$ cat src/rtl/sdram_pkg.sv
// sdram_pkg: encodings, widths and client state shared by the SDRAM controller and its clients
package sdram_pkg;
    localparam int ADDR_W    = 22;
    localparam int DATA_W    = 16;
    localparam int BURST_LEN = 8;
    localparam logic [3:0] CMD_MRS = 4'b0000;
    localparam logic [3:0] CMD_REF = 4'b0001;
    localparam logic [3:0] CMD_PRE = 4'b0010;
    localparam logic [3:0] CMD_ACT = 4'b0011;
    localparam logic [3:0] CMD_WR  = 4'b0100;
    localparam logic [3:0] CMD_RD  = 4'b0101;
    localparam logic [3:0] CMD_NOP = 4'b0111;
    localparam logic [2:0] WORK_IDLE    = 3'd0;
    localparam logic [2:0] WORK_READ    = 3'd1;
    localparam logic [2:0] WORK_WRITE   = 3'd2;
    localparam logic [2:0] WORK_REFRESH = 3'd3;
    localparam logic [2:0] WORK_INIT    = 3'd4;
    typedef enum logic [2:0] {IDLE, WAIT_NB, REQ, XFER, FINISH} client_state_t;
    function automatic logic [2:0] next_idx(input logic [3:0] b);
        return (b >= 4'(BURST_LEN - 1)) ? 3'(BURST_LEN - 1) : 3'(b + 4'd1);
    endfunction
endpackage

$ cat src/rtl/sdram_burst_client_if.sv
// sdram_burst_client_if: request/ack user port between a burst client and the SDRAM controller
interface sdram_burst_client_if;
    import sdram_pkg::*;
    logic              wr_req;
    logic              rd_req;
    logic [ADDR_W-1:0] addr;
    logic [DATA_W-1:0] data_write;
    logic              busy;
    logic              wr_ack;
    logic              rd_ack;
    logic              wr_done;
    logic              rd_done;
    logic [DATA_W-1:0] data_read;
    modport master(output wr_req, rd_req, addr, data_write,
                   input busy, wr_ack, rd_ack, wr_done, rd_done, data_read);
    modport slave(input wr_req, rd_req, addr, data_write,
                  output busy, wr_ack, rd_ack, wr_done, rd_done, data_read);
endinterface

$ cat src/rtl/sdram_wbuf.sv
// sdram_wbuf: burst-sized write buffer, one sync write port and one async read port
module sdram_wbuf
    import sdram_pkg::*;
(
    input  logic              clk,
    input  logic              we,
    input  logic [2:0]        widx,
    input  logic [DATA_W-1:0] wdata,
    input  logic [2:0]        ridx,
    output logic [DATA_W-1:0] rdata
);
    logic [DATA_W-1:0] mem [BURST_LEN];
    // host load port; contents deliberately survive reset
    always_ff @(posedge clk) begin
        if (we) mem[widx] <= wdata;
    end
    assign rdata = mem[ridx];
endmodule

$ cat src/rtl/sdram_burst_client.sv
// sdram_burst_client: issues one 8-word write or read burst per host command on the controller user port
module sdram_burst_client
    import sdram_pkg::*;
#(
    parameter int TMO_CYC = 255
) (
    input  logic              clk,
    input  logic              rst,
    input  logic              cmd_valid,
    output logic              cmd_ready,
    input  logic              cmd_wr,
    input  logic [ADDR_W-1:0] cmd_addr,
    input  logic              wbuf_we,
    input  logic [2:0]        wbuf_idx,
    input  logic [DATA_W-1:0] wbuf_data,
    output logic              rd_valid,
    output logic [DATA_W-1:0] rd_word,
    output logic [2:0]        rd_idx,
    output logic              op_done,
    output logic              op_err,
    sdram_burst_client_if.master bus
);
    localparam int TW = $clog2(TMO_CYC + 1);
    localparam logic [3:0] BL = 4'(BURST_LEN);
    client_state_t     state;
    logic              op_wr;
    logic              ovr;
    logic [3:0]        beat;
    logic [TW-1:0]     tmo;
    logic              ack;
    logic              done;
    logic              take;
    logic              over;
    logic [3:0]        beat_n;
    logic [2:0]        ridx;
    logic [DATA_W-1:0] wq;
    assign cmd_ready = state == IDLE;
    assign ack       = op_wr ? bus.wr_ack : bus.rd_ack;
    assign done      = op_wr ? bus.wr_done : bus.rd_done;
    assign take      = state != IDLE && state != WAIT_NB && ack && beat != BL;
    assign over      = state != IDLE && state != WAIT_NB && ack && beat == BL;
    assign beat_n    = beat + 4'(take);
    assign ridx      = take ? next_idx(beat) : 3'd0;
    sdram_wbuf u_wbuf (
        .clk  (clk),
        .we   (wbuf_we && cmd_ready),
        .widx (wbuf_idx),
        .wdata(wbuf_data),
        .ridx (ridx),
        .rdata(wq)
    );
    // burst sequencer: request, beat counting, data staging and completion pulses
    always_ff @(posedge clk) begin
        if (rst) begin
            state          <= IDLE;
            op_wr          <= 1'b0;
            ovr            <= 1'b0;
            beat           <= '0;
            tmo            <= '0;
            bus.wr_req     <= 1'b0;
            bus.rd_req     <= 1'b0;
            bus.addr       <= '0;
            bus.data_write <= '0;
            rd_valid       <= 1'b0;
            rd_word        <= '0;
            rd_idx         <= '0;
            op_done        <= 1'b0;
            op_err         <= 1'b0;
        end else begin
            rd_valid <= take && !op_wr;
            op_done  <= 1'b0;
            op_err   <= over && !ovr;
            beat     <= beat_n;
            if (over) ovr <= 1'b1;
            if (take) begin
                rd_word <= bus.data_read;
                rd_idx  <= beat[2:0];
            end
            if (op_wr && (take || state == WAIT_NB)) bus.data_write <= wq;
            case (state)
                IDLE: if (cmd_valid) begin
                    bus.addr <= cmd_addr;
                    op_wr    <= cmd_wr;
                    beat     <= '0;
                    tmo      <= '0;
                    ovr      <= 1'b0;
                    state    <= WAIT_NB;
                end
                WAIT_NB: if (!bus.busy) begin
                    bus.wr_req <= op_wr;
                    bus.rd_req <= !op_wr;
                    state      <= REQ;
                end
                REQ: if (ack) begin
                    bus.wr_req <= 1'b0;
                    bus.rd_req <= 1'b0;
                    state      <= XFER;
                end else if (tmo == TW'(TMO_CYC - 1)) begin
                    bus.wr_req <= 1'b0;
                    bus.rd_req <= 1'b0;
                    op_err     <= 1'b1;
                    state      <= IDLE;
                end else begin
                    tmo <= tmo + TW'(1);
                end
                XFER, FINISH: if (done) begin
                    op_done <= beat_n == BL;
                    op_err  <= beat_n != BL || (over && !ovr);
                    state   <= IDLE;
                end else if (state == XFER && beat == BL && !ack) begin
                    state <= FINISH;
                end
                default: state <= IDLE;
            endcase
        end
    end
endmodule

$ cat src/flat_wrapper.sv
// flat-port wrapper written by rule: the top's interface ports become plain ports
module sdram_burst_client_flat import sdram_pkg::*;
#(
    parameter int TMO_CYC = 255
)
  (clk, rst, cmd_valid, cmd_ready, cmd_wr, cmd_addr, wbuf_we, wbuf_idx, wbuf_data, rd_valid, rd_word, rd_idx, op_done, op_err, bus_wr_req, bus_rd_req, bus_addr, bus_data_write, bus_busy, bus_wr_ack, bus_rd_ack, bus_wr_done, bus_rd_done, bus_data_read);
  sdram_burst_client_if bus_i ();
  input  logic clk;
  input  logic rst;
  input  logic cmd_valid;
  output logic cmd_ready;
  input  logic cmd_wr;
  input  logic [ADDR_W-1:0] cmd_addr;
  input  logic wbuf_we;
  input  logic [2:0] wbuf_idx;
  input  logic [DATA_W-1:0] wbuf_data;
  output logic rd_valid;
  output logic [DATA_W-1:0] rd_word;
  output logic [2:0] rd_idx;
  output logic op_done;
  output logic op_err;
  output wire logic [$bits(bus_i.wr_req)-1:0] bus_wr_req;
  output wire logic [$bits(bus_i.rd_req)-1:0] bus_rd_req;
  output wire logic [$bits(bus_i.addr)-1:0] bus_addr;
  output wire logic [$bits(bus_i.data_write)-1:0] bus_data_write;
  input wire logic [$bits(bus_i.busy)-1:0] bus_busy;
  input wire logic [$bits(bus_i.wr_ack)-1:0] bus_wr_ack;
  input wire logic [$bits(bus_i.rd_ack)-1:0] bus_rd_ack;
  input wire logic [$bits(bus_i.wr_done)-1:0] bus_wr_done;
  input wire logic [$bits(bus_i.rd_done)-1:0] bus_rd_done;
  input wire logic [$bits(bus_i.data_read)-1:0] bus_data_read;
  assign bus_wr_req = bus_i.wr_req;
  assign bus_rd_req = bus_i.rd_req;
  assign bus_addr = bus_i.addr;
  assign bus_data_write = bus_i.data_write;
  assign bus_i.busy = bus_busy;
  assign bus_i.wr_ack = bus_wr_ack;
  assign bus_i.rd_ack = bus_rd_ack;
  assign bus_i.wr_done = bus_wr_done;
  assign bus_i.rd_done = bus_rd_done;
  assign bus_i.data_read = bus_data_read;
  sdram_burst_client #(.TMO_CYC(TMO_CYC)) u_core (.clk(clk), .rst(rst), .cmd_valid(cmd_valid), .cmd_ready(cmd_ready), .cmd_wr(cmd_wr), .cmd_addr(cmd_addr), .wbuf_we(wbuf_we), .wbuf_idx(wbuf_idx), .wbuf_data(wbuf_data), .rd_valid(rd_valid), .rd_word(rd_word), .rd_idx(rd_idx), .op_done(op_done), .op_err(op_err), .bus(bus_i));
endmodule
$ cat config.mk
export PLATFORM = ihp-sg13g2
export DESIGN_NAME = sdram_burst_client_flat
export DESIGN_NICKNAME = d
export VERILOG_FILES = /design/src/rtl/sdram_pkg.sv /design/src/rtl/sdram_burst_client_if.sv /design/src/rtl/sdram_wbuf.sv /design/src/rtl/sdram_burst_client.sv /design/src/flat_wrapper.sv
export SDC_FILE = /design/constraint.sdc
export NUM_CORES = 1
export LEC_CHECK = 0
export ABC_AREA = 1
export CAP_MARGIN = 20
export CORE_MARGIN = 20
export CORE_UTILIZATION = 43
export CTS_CLUSTER_SIZE = 6
export DETAILED_ROUTE_END_ITERATION = 8
export DONT_BUFFER_PORTS = 1
export PLACE_DENSITY_LB_ADDON = 0.2
export REMOVE_ABC_BUFFERS = 1
export SLEW_MARGIN = 30
export SYNTH_ARGS = -nofsm -noshare
export SYNTH_HDL_FRONTEND = slang
export SYNTH_SLANG_ARGS = --single-unit
$ cat constraint.sdc
create_clock -name clk -period 1.6 [get_ports clk]
set_input_delay 0.16 -clock clk [delete_from_list [all_inputs] [get_ports clk]]
set_output_delay 0.16 -clock clk [all_outputs]
set_load 0.005 [all_outputs]
==> results of run 1 <==
-- cell usage after synthesis (all sizes together) --
master / instances / share of area [%]
or2: 1 / 0.049
nand3b: 8 / 0.55
nor2b: 8 / 0.41
nand3: 46 / 2.2
xnor2: 4 / 0.31
nand2: 245 / 10
a21oi: 94 / 5.2
and2: 2 / 0.098
dfrbpq: 207 / 55
a221oi: 1 / 0.078
inv: 104 / 3.2
buf: 72 / 5.2
nand2b: 69 / 4.2
nor3: 12 / 0.62
nand4: 6 / 0.35
o21ai: 199 / 9.7
tiehi: 1 / 0.039
and3: 1 / 0.068
nor2: 72 / 2.9
-- worst register-to-register path: stages (launching register included) --
cell and delay (ns):
dfrbpq_1 0.20, nor2_2 0.09, inv_1 0.09, nor2_2 0.14, inv_2 0.07, nor3_2 0.21, nand2_2 0.24, buf_1 0.19
o21ai_1 0.11
-- worst paths after layout --
kind / end / slack [ns] / cells past startpoint
setup / recovery: u_core.u_wbuf.mem[0][5] / 0.13 / 8
hold / removal: u_core.u_wbuf.mem[2][14] / 0.04 / 3
setup reg to reg: u_core.u_wbuf.mem[0][5] / 0.13 / 8
hold reg to reg: u_core.u_wbuf.mem[1][2] / 0.28 / 2
-- cell type report --
class | count | area (sq um) | share of cell area (%)
flip-flops and latches | 207 | 10140 | 44.41
multi-input cells | 768 | 6900 | 30.22
clock buffers | 50 | 2050 | 8.979
repair buffers | 154 | 1649 | 7.223
tie cells | 207 | 1502 | 6.579
inverters | 104 | 591.5 | 2.590
-- cells by family after synthesis --
family / count (synthesis) / share of synthesized area, %
other cells: 1 / 0.03901
compound gates: 294 / 15.01
xor+xnor: 4 / 0.3121
simple gates: 470 / 21.73
buf+inv: 176 / 8.398
flops: 207 / 54.51
-- per-layer routing --
| metal | track usage, % | part of all wire, % | vias to the layer above |
|---|---|---|---|
| Metal1 | - | - | 4361 |
| Metal2 | 18.42 | 51 | 3592 |
| Metal3 | 13.60 | 48 | 78 |
| Metal5 | 0 | 0.019 | - |
| Metal4 | 0.1136 | 1.3 | 2 |
-- registers in the layout (all words and copies together), names as in the netlist, 3 cells and up --
signal,cells
u_core.u_wbuf.mem,128
u_core.bus.addr,22
u_core.bus.data_write,16
u_core.rd_word,16
u_core.tmo,8
u_core.beat,4
u_core.rd_idx,3
u_core.state,3
-- repair_timing --
item                                    CTS  global route
resized for setup                         0             2
endpoints found under the setup margin    0             8
hold buffers                             38             0
endpoints found under the hold margin    47             0
setup buffers                             0             0
-- placed cells by master, fill, tap and decap left out, types with 22 or more instances in the layout --
cell / synthesis / layout
a21oi_2: 22 / 22
dfrbpq_1: 207 / 207
nand3_1: 46 / 46
o21ai_1: 199 / 199
inv_1: 98 / 98
buf_1: 15 / 84
nand2b_1: 40 / 40
tiehi: 1 / 207
dlygate4sd3_1: 0 / 38
nor2_1: 69 / 69
nand2_1: 209 / 207
nand2b_2: 29 / 29
buf_16: 1 / 40
nand2_2: 36 / 38
a21oi_1: 72 / 72
-- where the power goes --
group / internal [mW] / total [mW] / switching (mW)
registers: 9.59 / 10.3 / 0.707
logic: 1.41 / 3.06 / 1.65
clock network: 4.07 / 5.83 / 1.76
total: 15.1 / 19.2 / 4.12
-- stage by stage --
| stage | setup WS (ns) | hold slack (ns) |
|---|---|---|
| finish | 0.1274 | 0.04286 |
| global route | 0.005525 | 0.01288 |
| CTS | 0.09224 | 0.02368 |
| detailed placement | 0.09937 | 0.2248 |
| global placement | 0.09525 | 0.2251 |
| floorplan | -0.5462 | 0.2127 |
==> flow_metrics.py, run 1 <==
metrics = {
    "run_status": {
        "outcome": "finished, final reports clean",
    },
    "layout": {
        "antennaDiodeCount": 0,
        "layout-drive-gt1-share_pct": 12.21,
        "finalNonFillerCells": 1490,
        "final_area_sq_mm": 0.02283,
        "syn_to_final_growth_pct": 22.74,
        "fillerInstances": 2324,
        "fin_nets": 1553,
        "finish.utilization_pct": 53.95,
    },
    "route": {
        "wl_microns": 37010,
        "wl_metal3_microns": 17710,
        "drc": 0,
        "ant_nets": 0,
        "drt_iter0_drc": 343,
        "drtPass1Iterations": 4,
        "vias": 8033,
        "drt-metal2-wl_microns": 18800,
        "wire_per_inst_microns": 24.84,
        "metal4WireLength_microns": 485,
        "vias_per_cell": 5.391,
    },
    "timing": {
        "rsz0062_at_grt": "false",
        "timing.final.crit_share_pct": 92.04,
        "fin_crit_ns": 1.473,
        "slew_headroom_pct": 90.06,
        "setup_viol": 0,
        "fin_worst_skew_ns": 0.009609,
        "hold_viol_final": 0,
        "worst_pin_slew_ns": 0.2493,
        "fanout_violations": 0,
        "slew_viol_final": 0,
        "setup_tns_ns": 0,
        "fmax_mhz": 679.1,
    },
    "critical_path": {
        "path_class": "reg2reg",
        "crit_fanout": 8,
        "critPathSlowestCell": "nand2_2",
        "crit_start": "u_core.state[2]",
        "arrival_ns": 1.64,
        "cp.required_ns": 1.76,
        "path_buf_inv": 3,
        "cpLargestDelayFamily": "simple AND/OR/NAND/NOR gates",
        "startpoint_type": "register",
        "rr_startpoint": "u_core.state[2]",
        "cpMostUsedCell": "nor2_2",
        "critPathCaptureType": "register",
        "critPathMaxStageDelay_ns": 0.23,
        "cp_cell_sequence": "nor2_2 -> inv_1 -> nor2_2 -> inv_2 -> nor3_2 -> nand2_2 -> buf_1 -> o21ai_1",
    },
    "floorplan": {
        "die_height_microns": 248.0,
        "die_area_sq_mm": 0.06150,
        "placementRows": 54,
        "num_io_pins": 130,
        "taps": 0,
        "die_x_microns": 248.0,
        "initial_utilization_pct": 43.95,
        "coreArea_sq_mm": 0.04233,
    },
    "min_path": {
        "hp-start": "wbuf_idx[2]",
        "hold_path.class": "in2reg",
    },
    "clocking": {
        "cts_tree": "done",
        "cts_buffers": 44,
        "clk_latency_ns": 0.31,
        "cts-root-buf": "buf_8",
        "path_clk_slew_ns": 0.02,
        "clock_sinks": 207,
        "htreeDepth": 3,
        "clockBufferDepth": 3,
    },
    "yosys": {
        "syn_inst": 1152,
        "synthesis.area_sq_mm": 0.01860,
        "ys_types": 32,
        "yosysWarnings": 1,
        "seq_area_frac_synth_pct": 54.51,
        "ys_ff_latch": 207,
        "syn_area_per_cell_sq_um": 16.15,
    },
    "pwr": {
        "ir_drop_mv": 29.35,
        "power_density_mw_per_mm2": 840.4,
        "power_mw": 19.19,
        "leakagePower_nw": 1364,
    },
    "place": {
        "dp.cells": 1401,
        "place_area_sq_mm": 0.02015,
        "io_buffers": 0,
        "dp_hpwl_microns": 27550,
        "gp_congestion": 0.5568,
    },
    "global_routing": {
        "grt_antenna_before_repair": 0,
        "grt_pass1_wl_microns": 56890,
        "grt_max_degree": 11,
        "gr-total-overflow": 0,
        "track_usage_pct": 7.913,
        "grt_pass1_vias": 8324,
    },
    "job": {
        "max_cap_viol_count": 0,
    },
}
Power figures use the tool's default switching activity.
==> run 2: changes to the inputs <==
clock period = 1.7 ns   (was 1.6 ns; I/O delays follow)
==> flow_metrics.py, run 2 (synthesis results as in run 1) <==
metrics = {
    "global_routing": {
        "gr-total-overflow": 0,
        "use_metal2_pct": 18.25,
        "grt_pass1_wl_microns": 55920,
        "track_usage_pct": 7.768,
        "metal3_usage_pct": 13.30,
        "grt_pass1_vias": 8200,
        "grt_antenna_before_repair": 0,
        "use_metal4_pct": 0.01420,
        "busiest_layer": "Metal2",
        "grt_max_degree": 11,
    },
    "timing": {
        "rsz0062_at_grt": "false",
        "fanout_violations": 0,
        "hold_ws_ns": 0.02952,
        "fmax_mhz": 674.3,
        "fin_worst_skew_ns": 0.006139,
        "setup_viol": 0,
        "slew_viol_final": 0,
        "fin_crit_ns": 1.483,
        "hold_viol_final": 0,
        "worst_pin_slew_ns": 0.2976,
        "setup_slack_ns": 0.2171,
        "timing.final.crit_share_pct": 87.23,
        "slew_headroom_pct": 88.13,
    },
    "route": {
        "drt_iter0_drc": 286,
        "drtPass1Iterations": 5,
        "wire_per_inst_microns": 24.57,
        "metal4WireLength_microns": 507,
        "wl_microns": 36360,
        "drt-metal2-wl_microns": 18410,
        "drc": 0,
        "wl_metal3_microns": 17440,
        "vias_per_cell": 5.444,
        "vias": 8057,
        "ant_nets": 0,
    },
    "pwr": {
        "leakagePower_nw": 1365,
        "pwr-share-seq_pct": 53.7,
        "clock_power_share_pct": 30.5,
        "power_density_mw_per_mm2": 794.2,
        "p_comb_share_pct": 15.8,
        "p_int_mw": 14.16,
        "ir_drop_mv": 10.97,
        "switching_share_pct": 21.41,
        "power_mw": 18.02,
        "p_sw_mw": 3.857,
    },
    "critical_path": {
        "critPathMaxStageDelay_ns": 0.25,
        "crit_fanout": 8,
        "rr_startpoint": "u_core.state[2]",
        "cp_cell_sequence": "nor2_2 -> inv_1 -> nor2_2 -> inv_2 -> nor3_2 -> nand2_2 -> buf_1 -> o21ai_1",
        "cpMostUsedCell": "nor2_2",
        "path_buf_inv": 3,
        "crit_start": "u_core.state[2]",
        "critPathCaptureType": "register",
        "startpoint_type": "register",
        "path_class": "reg2reg",
        "arrival_ns": 1.65,
        "cp.required_ns": 1.87,
        "cpLargestDelayFamily": "simple AND/OR/NAND/NOR gates",
        "critPathSlowestCell": "nand2_2",
    },
    "clocking": {
        "clockBufferDepth": 3,
        "cts_setup_buffers": 0,
        "htreeDepth": 3,
        "clock_sinks": 207,
        "cts-root-buf": "buf_8",
        "cts_buffers": 44,
        "path_clk_slew_ns": 0.02,
        "clk_latency_ns": 0.30,
        "cts_tree": "done",
    },
    "place": {
        "place_area_sq_mm": 0.02010,
        "io_buffers": 0,
        "gp_congestion": 0.5556,
        "preCtsSetupSlack_ns": 0.1540,
        "dp_hpwl_microns": 27220,
    },
    "run_status": {
        "outcome": "finished, final reports clean",
    },
    "layout": {
        "antennaDiodeCount": 0,
        "regMostFlops": "u_core.u_wbuf.mem",
        "layout-drive-gt1-share_pct": 12.57,
        "reg.largest.list": "u_core.u_wbuf.mem (128), u_core.bus.addr (22)",
        "syn_to_final_growth_pct": 21.93,
        "mostFrequentLayoutCell": "nand2_1",
        "largest_reg_flops": 128,
        "fillerInstances": 2363,
        "fin_nets": 1543,
        "final_area_sq_mm": 0.02268,
        "finish.utilization_pct": 53.59,
        "layout_common_cells": "nand2_1, tiehi, dfrbpq_1, o21ai_1, inv_1",
    },
    "floorplan": {
        "die_x_microns": 248.0,
        "coreArea_sq_mm": 0.04233,
        "die_height_microns": 248.0,
        "initial_utilization_pct": 43.95,
        "taps": 0,
        "die_area_sq_mm": 0.06150,
        "placementRows": 54,
        "num_io_pins": 130,
    },
    "job": {
        "max_cap_viol_count": 0,
    },
    "min_path": {
        "hp-start": "cmd_addr[5]",
        "hold_path.class": "in2reg",
    },
}
-- run 2: final timing paths --
check,to,slack (ns),depth (start not counted)
worst max-delay path,u_core.u_wbuf.mem[4][9],0.22,8
worst min register to register,u_core.u_wbuf.mem[3][15],0.28,2
worst max register to register,u_core.u_wbuf.mem[4][9],0.22,8
worst min-delay path,u_core.bus.addr[5],0.03,2
-- run 2: power groups by stage --
stage / Clock, mW / Combinational (mW) / Sequential, mW
after floorplan: 0 / 2.14 / 9.47
after global placement: 0 / 2.69 / 9.74
after detailed placement: 0 / 2.76 / 9.75
after CTS: 5.56 / 2.83 / 9.71
after global routing: 5.74 / 3.23 / 9.83
final: 5.49 / 2.84 / 9.68
-- run 2: layout make-up --
class                           count  area (sq um)  area share [%]
Multi-Input combinational cell    768          6893           30.39
Inverter                          104         591.5           2.608
Tie cell                          207          1502           6.623
Timing Repair Buffer              144          1504           6.631
Sequential cell                   207         10140           44.71
Clock buffer                       50          2050           9.039
-- run 2: worst reg2reg max path: stages, from the launching register on --
cell      delay [ns]
dfrbpq_1        0.20
nor2_2          0.09
inv_1           0.11
nor2_2          0.13
inv_2           0.07
nor3_2          0.21
nand2_2         0.25
buf_1           0.19
o21ai_1         0.10
-- run 2: per-stage QoR --
stage | TNS [ns] | instances
finish | 0 | 1480
global route | 0 | 1480
CTS | 0 | 1476
detailed placement | 0 | 1397
global placement | 0 | 1397
floorplan | -7.040 | 1286
-- run 2: what timing repair did --
action | CTS | global route
hold buffers | 29 | 3
gates resized for setup | 0 | 1
hold endpoints to repair | 38 | 3
setup endpoints to repair | 0 | 4
-- run 2: routing by layer --
metal,part of all wire (%),vias up
Metal5,0,-
Metal4,1.4,0
Metal3,48,96
Metal2,51,3608
Metal1,-,4353
==> run 3: changes to the inputs <==
SETUP_SLACK_MARGIN = 0.3   (was not set)
==> flow_metrics.py, run 3 (synthesis results as in run 1) <==
metrics = {
    "run_status": {
        "outcome": "finished, final reports clean",
    },
    "layout": {
        "finalNonFillerCells": 1515,
        "regMostFlops": "u_core.u_wbuf.mem",
        "reg.largest.list": "u_core.u_wbuf.mem (128), u_core.bus.addr (22)",
        "mostFrequentLayoutCell": "tiehi",
        "antennaDiodeCount": 0,
        "fin_nets": 1578,
        "layout_common_cells": "tiehi, dfrbpq_1, o21ai_1, nand2_1, inv_1",
        "finish.utilization_pct": 55.32,
        "largest_reg_flops": 128,
        "layout-drive-gt1-share_pct": 17.10,
        "syn_to_final_growth_pct": 25.87,
    },
    "pwr": {
        "pwr-share-seq_pct": 53.0,
        "ir_drop_mv": 10.90,
        "power_density_mw_per_mm2": 780.2,
        "p_sw_mw": 3.945,
        "switching_share_pct": 21.60,
        "leakagePower_nw": 1332,
        "clock_power_share_pct": 30.1,
        "power_mw": 18.27,
        "p_comb_share_pct": 16.9,
        "p_int_mw": 14.32,
    },
    "clocking": {
        "clockBufferDepth": 3,
        "cts_tree": "done",
        "clock_sinks": 207,
        "path_clk_slew_ns": 0.02,
        "htreeDepth": 3,
        "cts-root-buf": "buf_8",
        "cts_buffers": 44,
        "clk_latency_ns": 0.30,
    },
    "timing": {
        "fanout_violations": 0,
        "fmax_mhz": 724.6,
        "slew_headroom_pct": 88.96,
        "rsz0062_at_grt": "true",
        "worst_pin_slew_ns": 0.2769,
        "fin_crit_ns": 1.380,
        "setup_viol": 0,
        "hold_viol_final": 0,
        "slew_viol_final": 0,
        "timing.final.crit_share_pct": 81.18,
        "fin_worst_skew_ns": 0.006281,
        "setup_slack_ns": 0.3200,
    },
    "route": {
        "wire_per_inst_microns": 24.53,
        "drt_iter0_drc": 287,
        "ant_nets": 0,
        "drc": 0,
        "wl_microns": 37170,
        "vias": 8189,
        "vias_per_cell": 5.405,
        "drtPass1Iterations": 4,
    },
    "global_routing": {
        "grt_antenna_before_repair": 0,
        "gr-total-overflow": 0,
        "grt_max_degree": 11,
        "grt_pass1_wl_microns": 56330,
        "grt_pass1_vias": 8274,
        "track_usage_pct": 7.824,
    },
    "critical_path": {
        "rr_startpoint": "u_core.op_wr",
        "crit_start": "u_core.op_wr",
        "startpoint_type": "register",
        "cp.required_ns": 1.88,
        "cpMostUsedCell": "buf_1",
        "arrival_ns": 1.56,
        "r2r_setup_slack_ns": 0.32,
        "path_class": "reg2reg",
        "critPathCaptureType": "register",
        "critPathMaxStageDelay_ns": 0.23,
        "crit_fanout": 4,
        "cp_cell_sequence": "nand2_2 -> nand2_2 -> nand2_2 -> nor2b_2 -> nand2_2 -> buf_1 -> buf_1 -> buf_1 -> buf_1 -> buf_2 -> buf_1 -> buf_1 -> buf_1 -> nand2_1 -> a21oi_1",
        "critPathSlowestCell": "dfrbpq_2",
    },
    "floorplan": {
        "die_area_sq_mm": 0.06150,
        "die_height_microns": 248.0,
        "taps": 0,
        "num_io_pins": 130,
        "coreArea_sq_mm": 0.04233,
        "die_x_microns": 248.0,
        "initial_utilization_pct": 43.95,
        "placementRows": 54,
    },
    "job": {
        "max_cap_viol_count": 0,
    },
    "place": {
        "io_buffers": 0,
        "preCtsSetupSlack_ns": 0.1540,
        "dp_hpwl_microns": 27220,
        "gp_congestion": 0.5556,
        "dp.cells": 1397,
    },
    "min_path": {
        "hp-start": "cmd_addr[5]",
        "hold_path.class": "in2reg",
    },
}
run 3: changes by cell type in the layout (fill, tap and decap cells not counted), moves of 7 or more:
cell     before  now
nand2_1     209  195
nand2_2      36   50
buf_2        25   38
buf_8        14   24
buf_4         8   26
buf_1        75   68
run 3: path summary, 6_finish.rpt:
check                                                 end  cells after the start
worst max-delay path            u_core.bus.data_write[14]                     15
worst min-delay path                   u_core.bus.addr[5]                      2
worst max register to register  u_core.bus.data_write[14]                     15
worst min register to register   u_core.u_wbuf.mem[3][13]                      2
run 3: cell type report:
type / instances / area, sq um
repair buffers: 179 / 2114
clock buffers: 50 / 2050
multi-input cells: 768 / 7005
fillers: 2336 / 18910
tie cells: 207 / 1502
flip-flops and latches: 207 / 10150
inverters: 104 / 596.9
run 3: what timing repair did:
item	4_1_cts	5_1_grt
setup endpoints to repair	104	117
hold buffers	29	3
endpoints found under the hold margin	38	3
resized for setup	16	80
pin swaps	7	19
setup buffers	18	17
run 3: per-stage QoR:
step                setup TNS [ns]  hold slack, ns  area (sq um)
floorplan                   -7.040          0.2227         19130
global placement                 0          0.2352         20100
detailed placement               0          0.2347         20100
CTS                              0       0.0002979         22840
global route                     0        0.006545         23410
finish                           0         0.03260         23410
run 3: worst max-delay path: cells and delay by family (launching register included):
| family | cells | cell delay (ns) |
|---|---|---|
| buffers and inverters | 8 | 0.55 |
| AND/OR/NAND/NOR | 6 | 0.44 |
| flip-flops | 1 | 0.23 |
| AO/OA/AOI/OAI | 1 | 0.05 |
run 3: routing by layer:
layer	routed length, microns	vias up	part of all wire [%]	GRT usage (%)
Metal3	17570	96	47	13.37
Metal2	19090	3674	51	18.43
Metal1	-	4419	-	-
Metal4	508	0	1.4	0
Metal5	0	-	0	0
run 3: power by group through the flow:
stage | combinational, mW | sequential [mW] | clock [mW]
5_1_grt | 3.48 | 9.84 | 5.74
3_3_place_gp | 2.69 | 9.74 | 0
2_1_floorplan | 2.14 | 9.47 | 0
4_1_cts | 2.90 | 9.71 | 5.56
6_report | 3.09 | 9.68 | 5.49
3_5_place_dp | 2.76 | 9.75 | 0
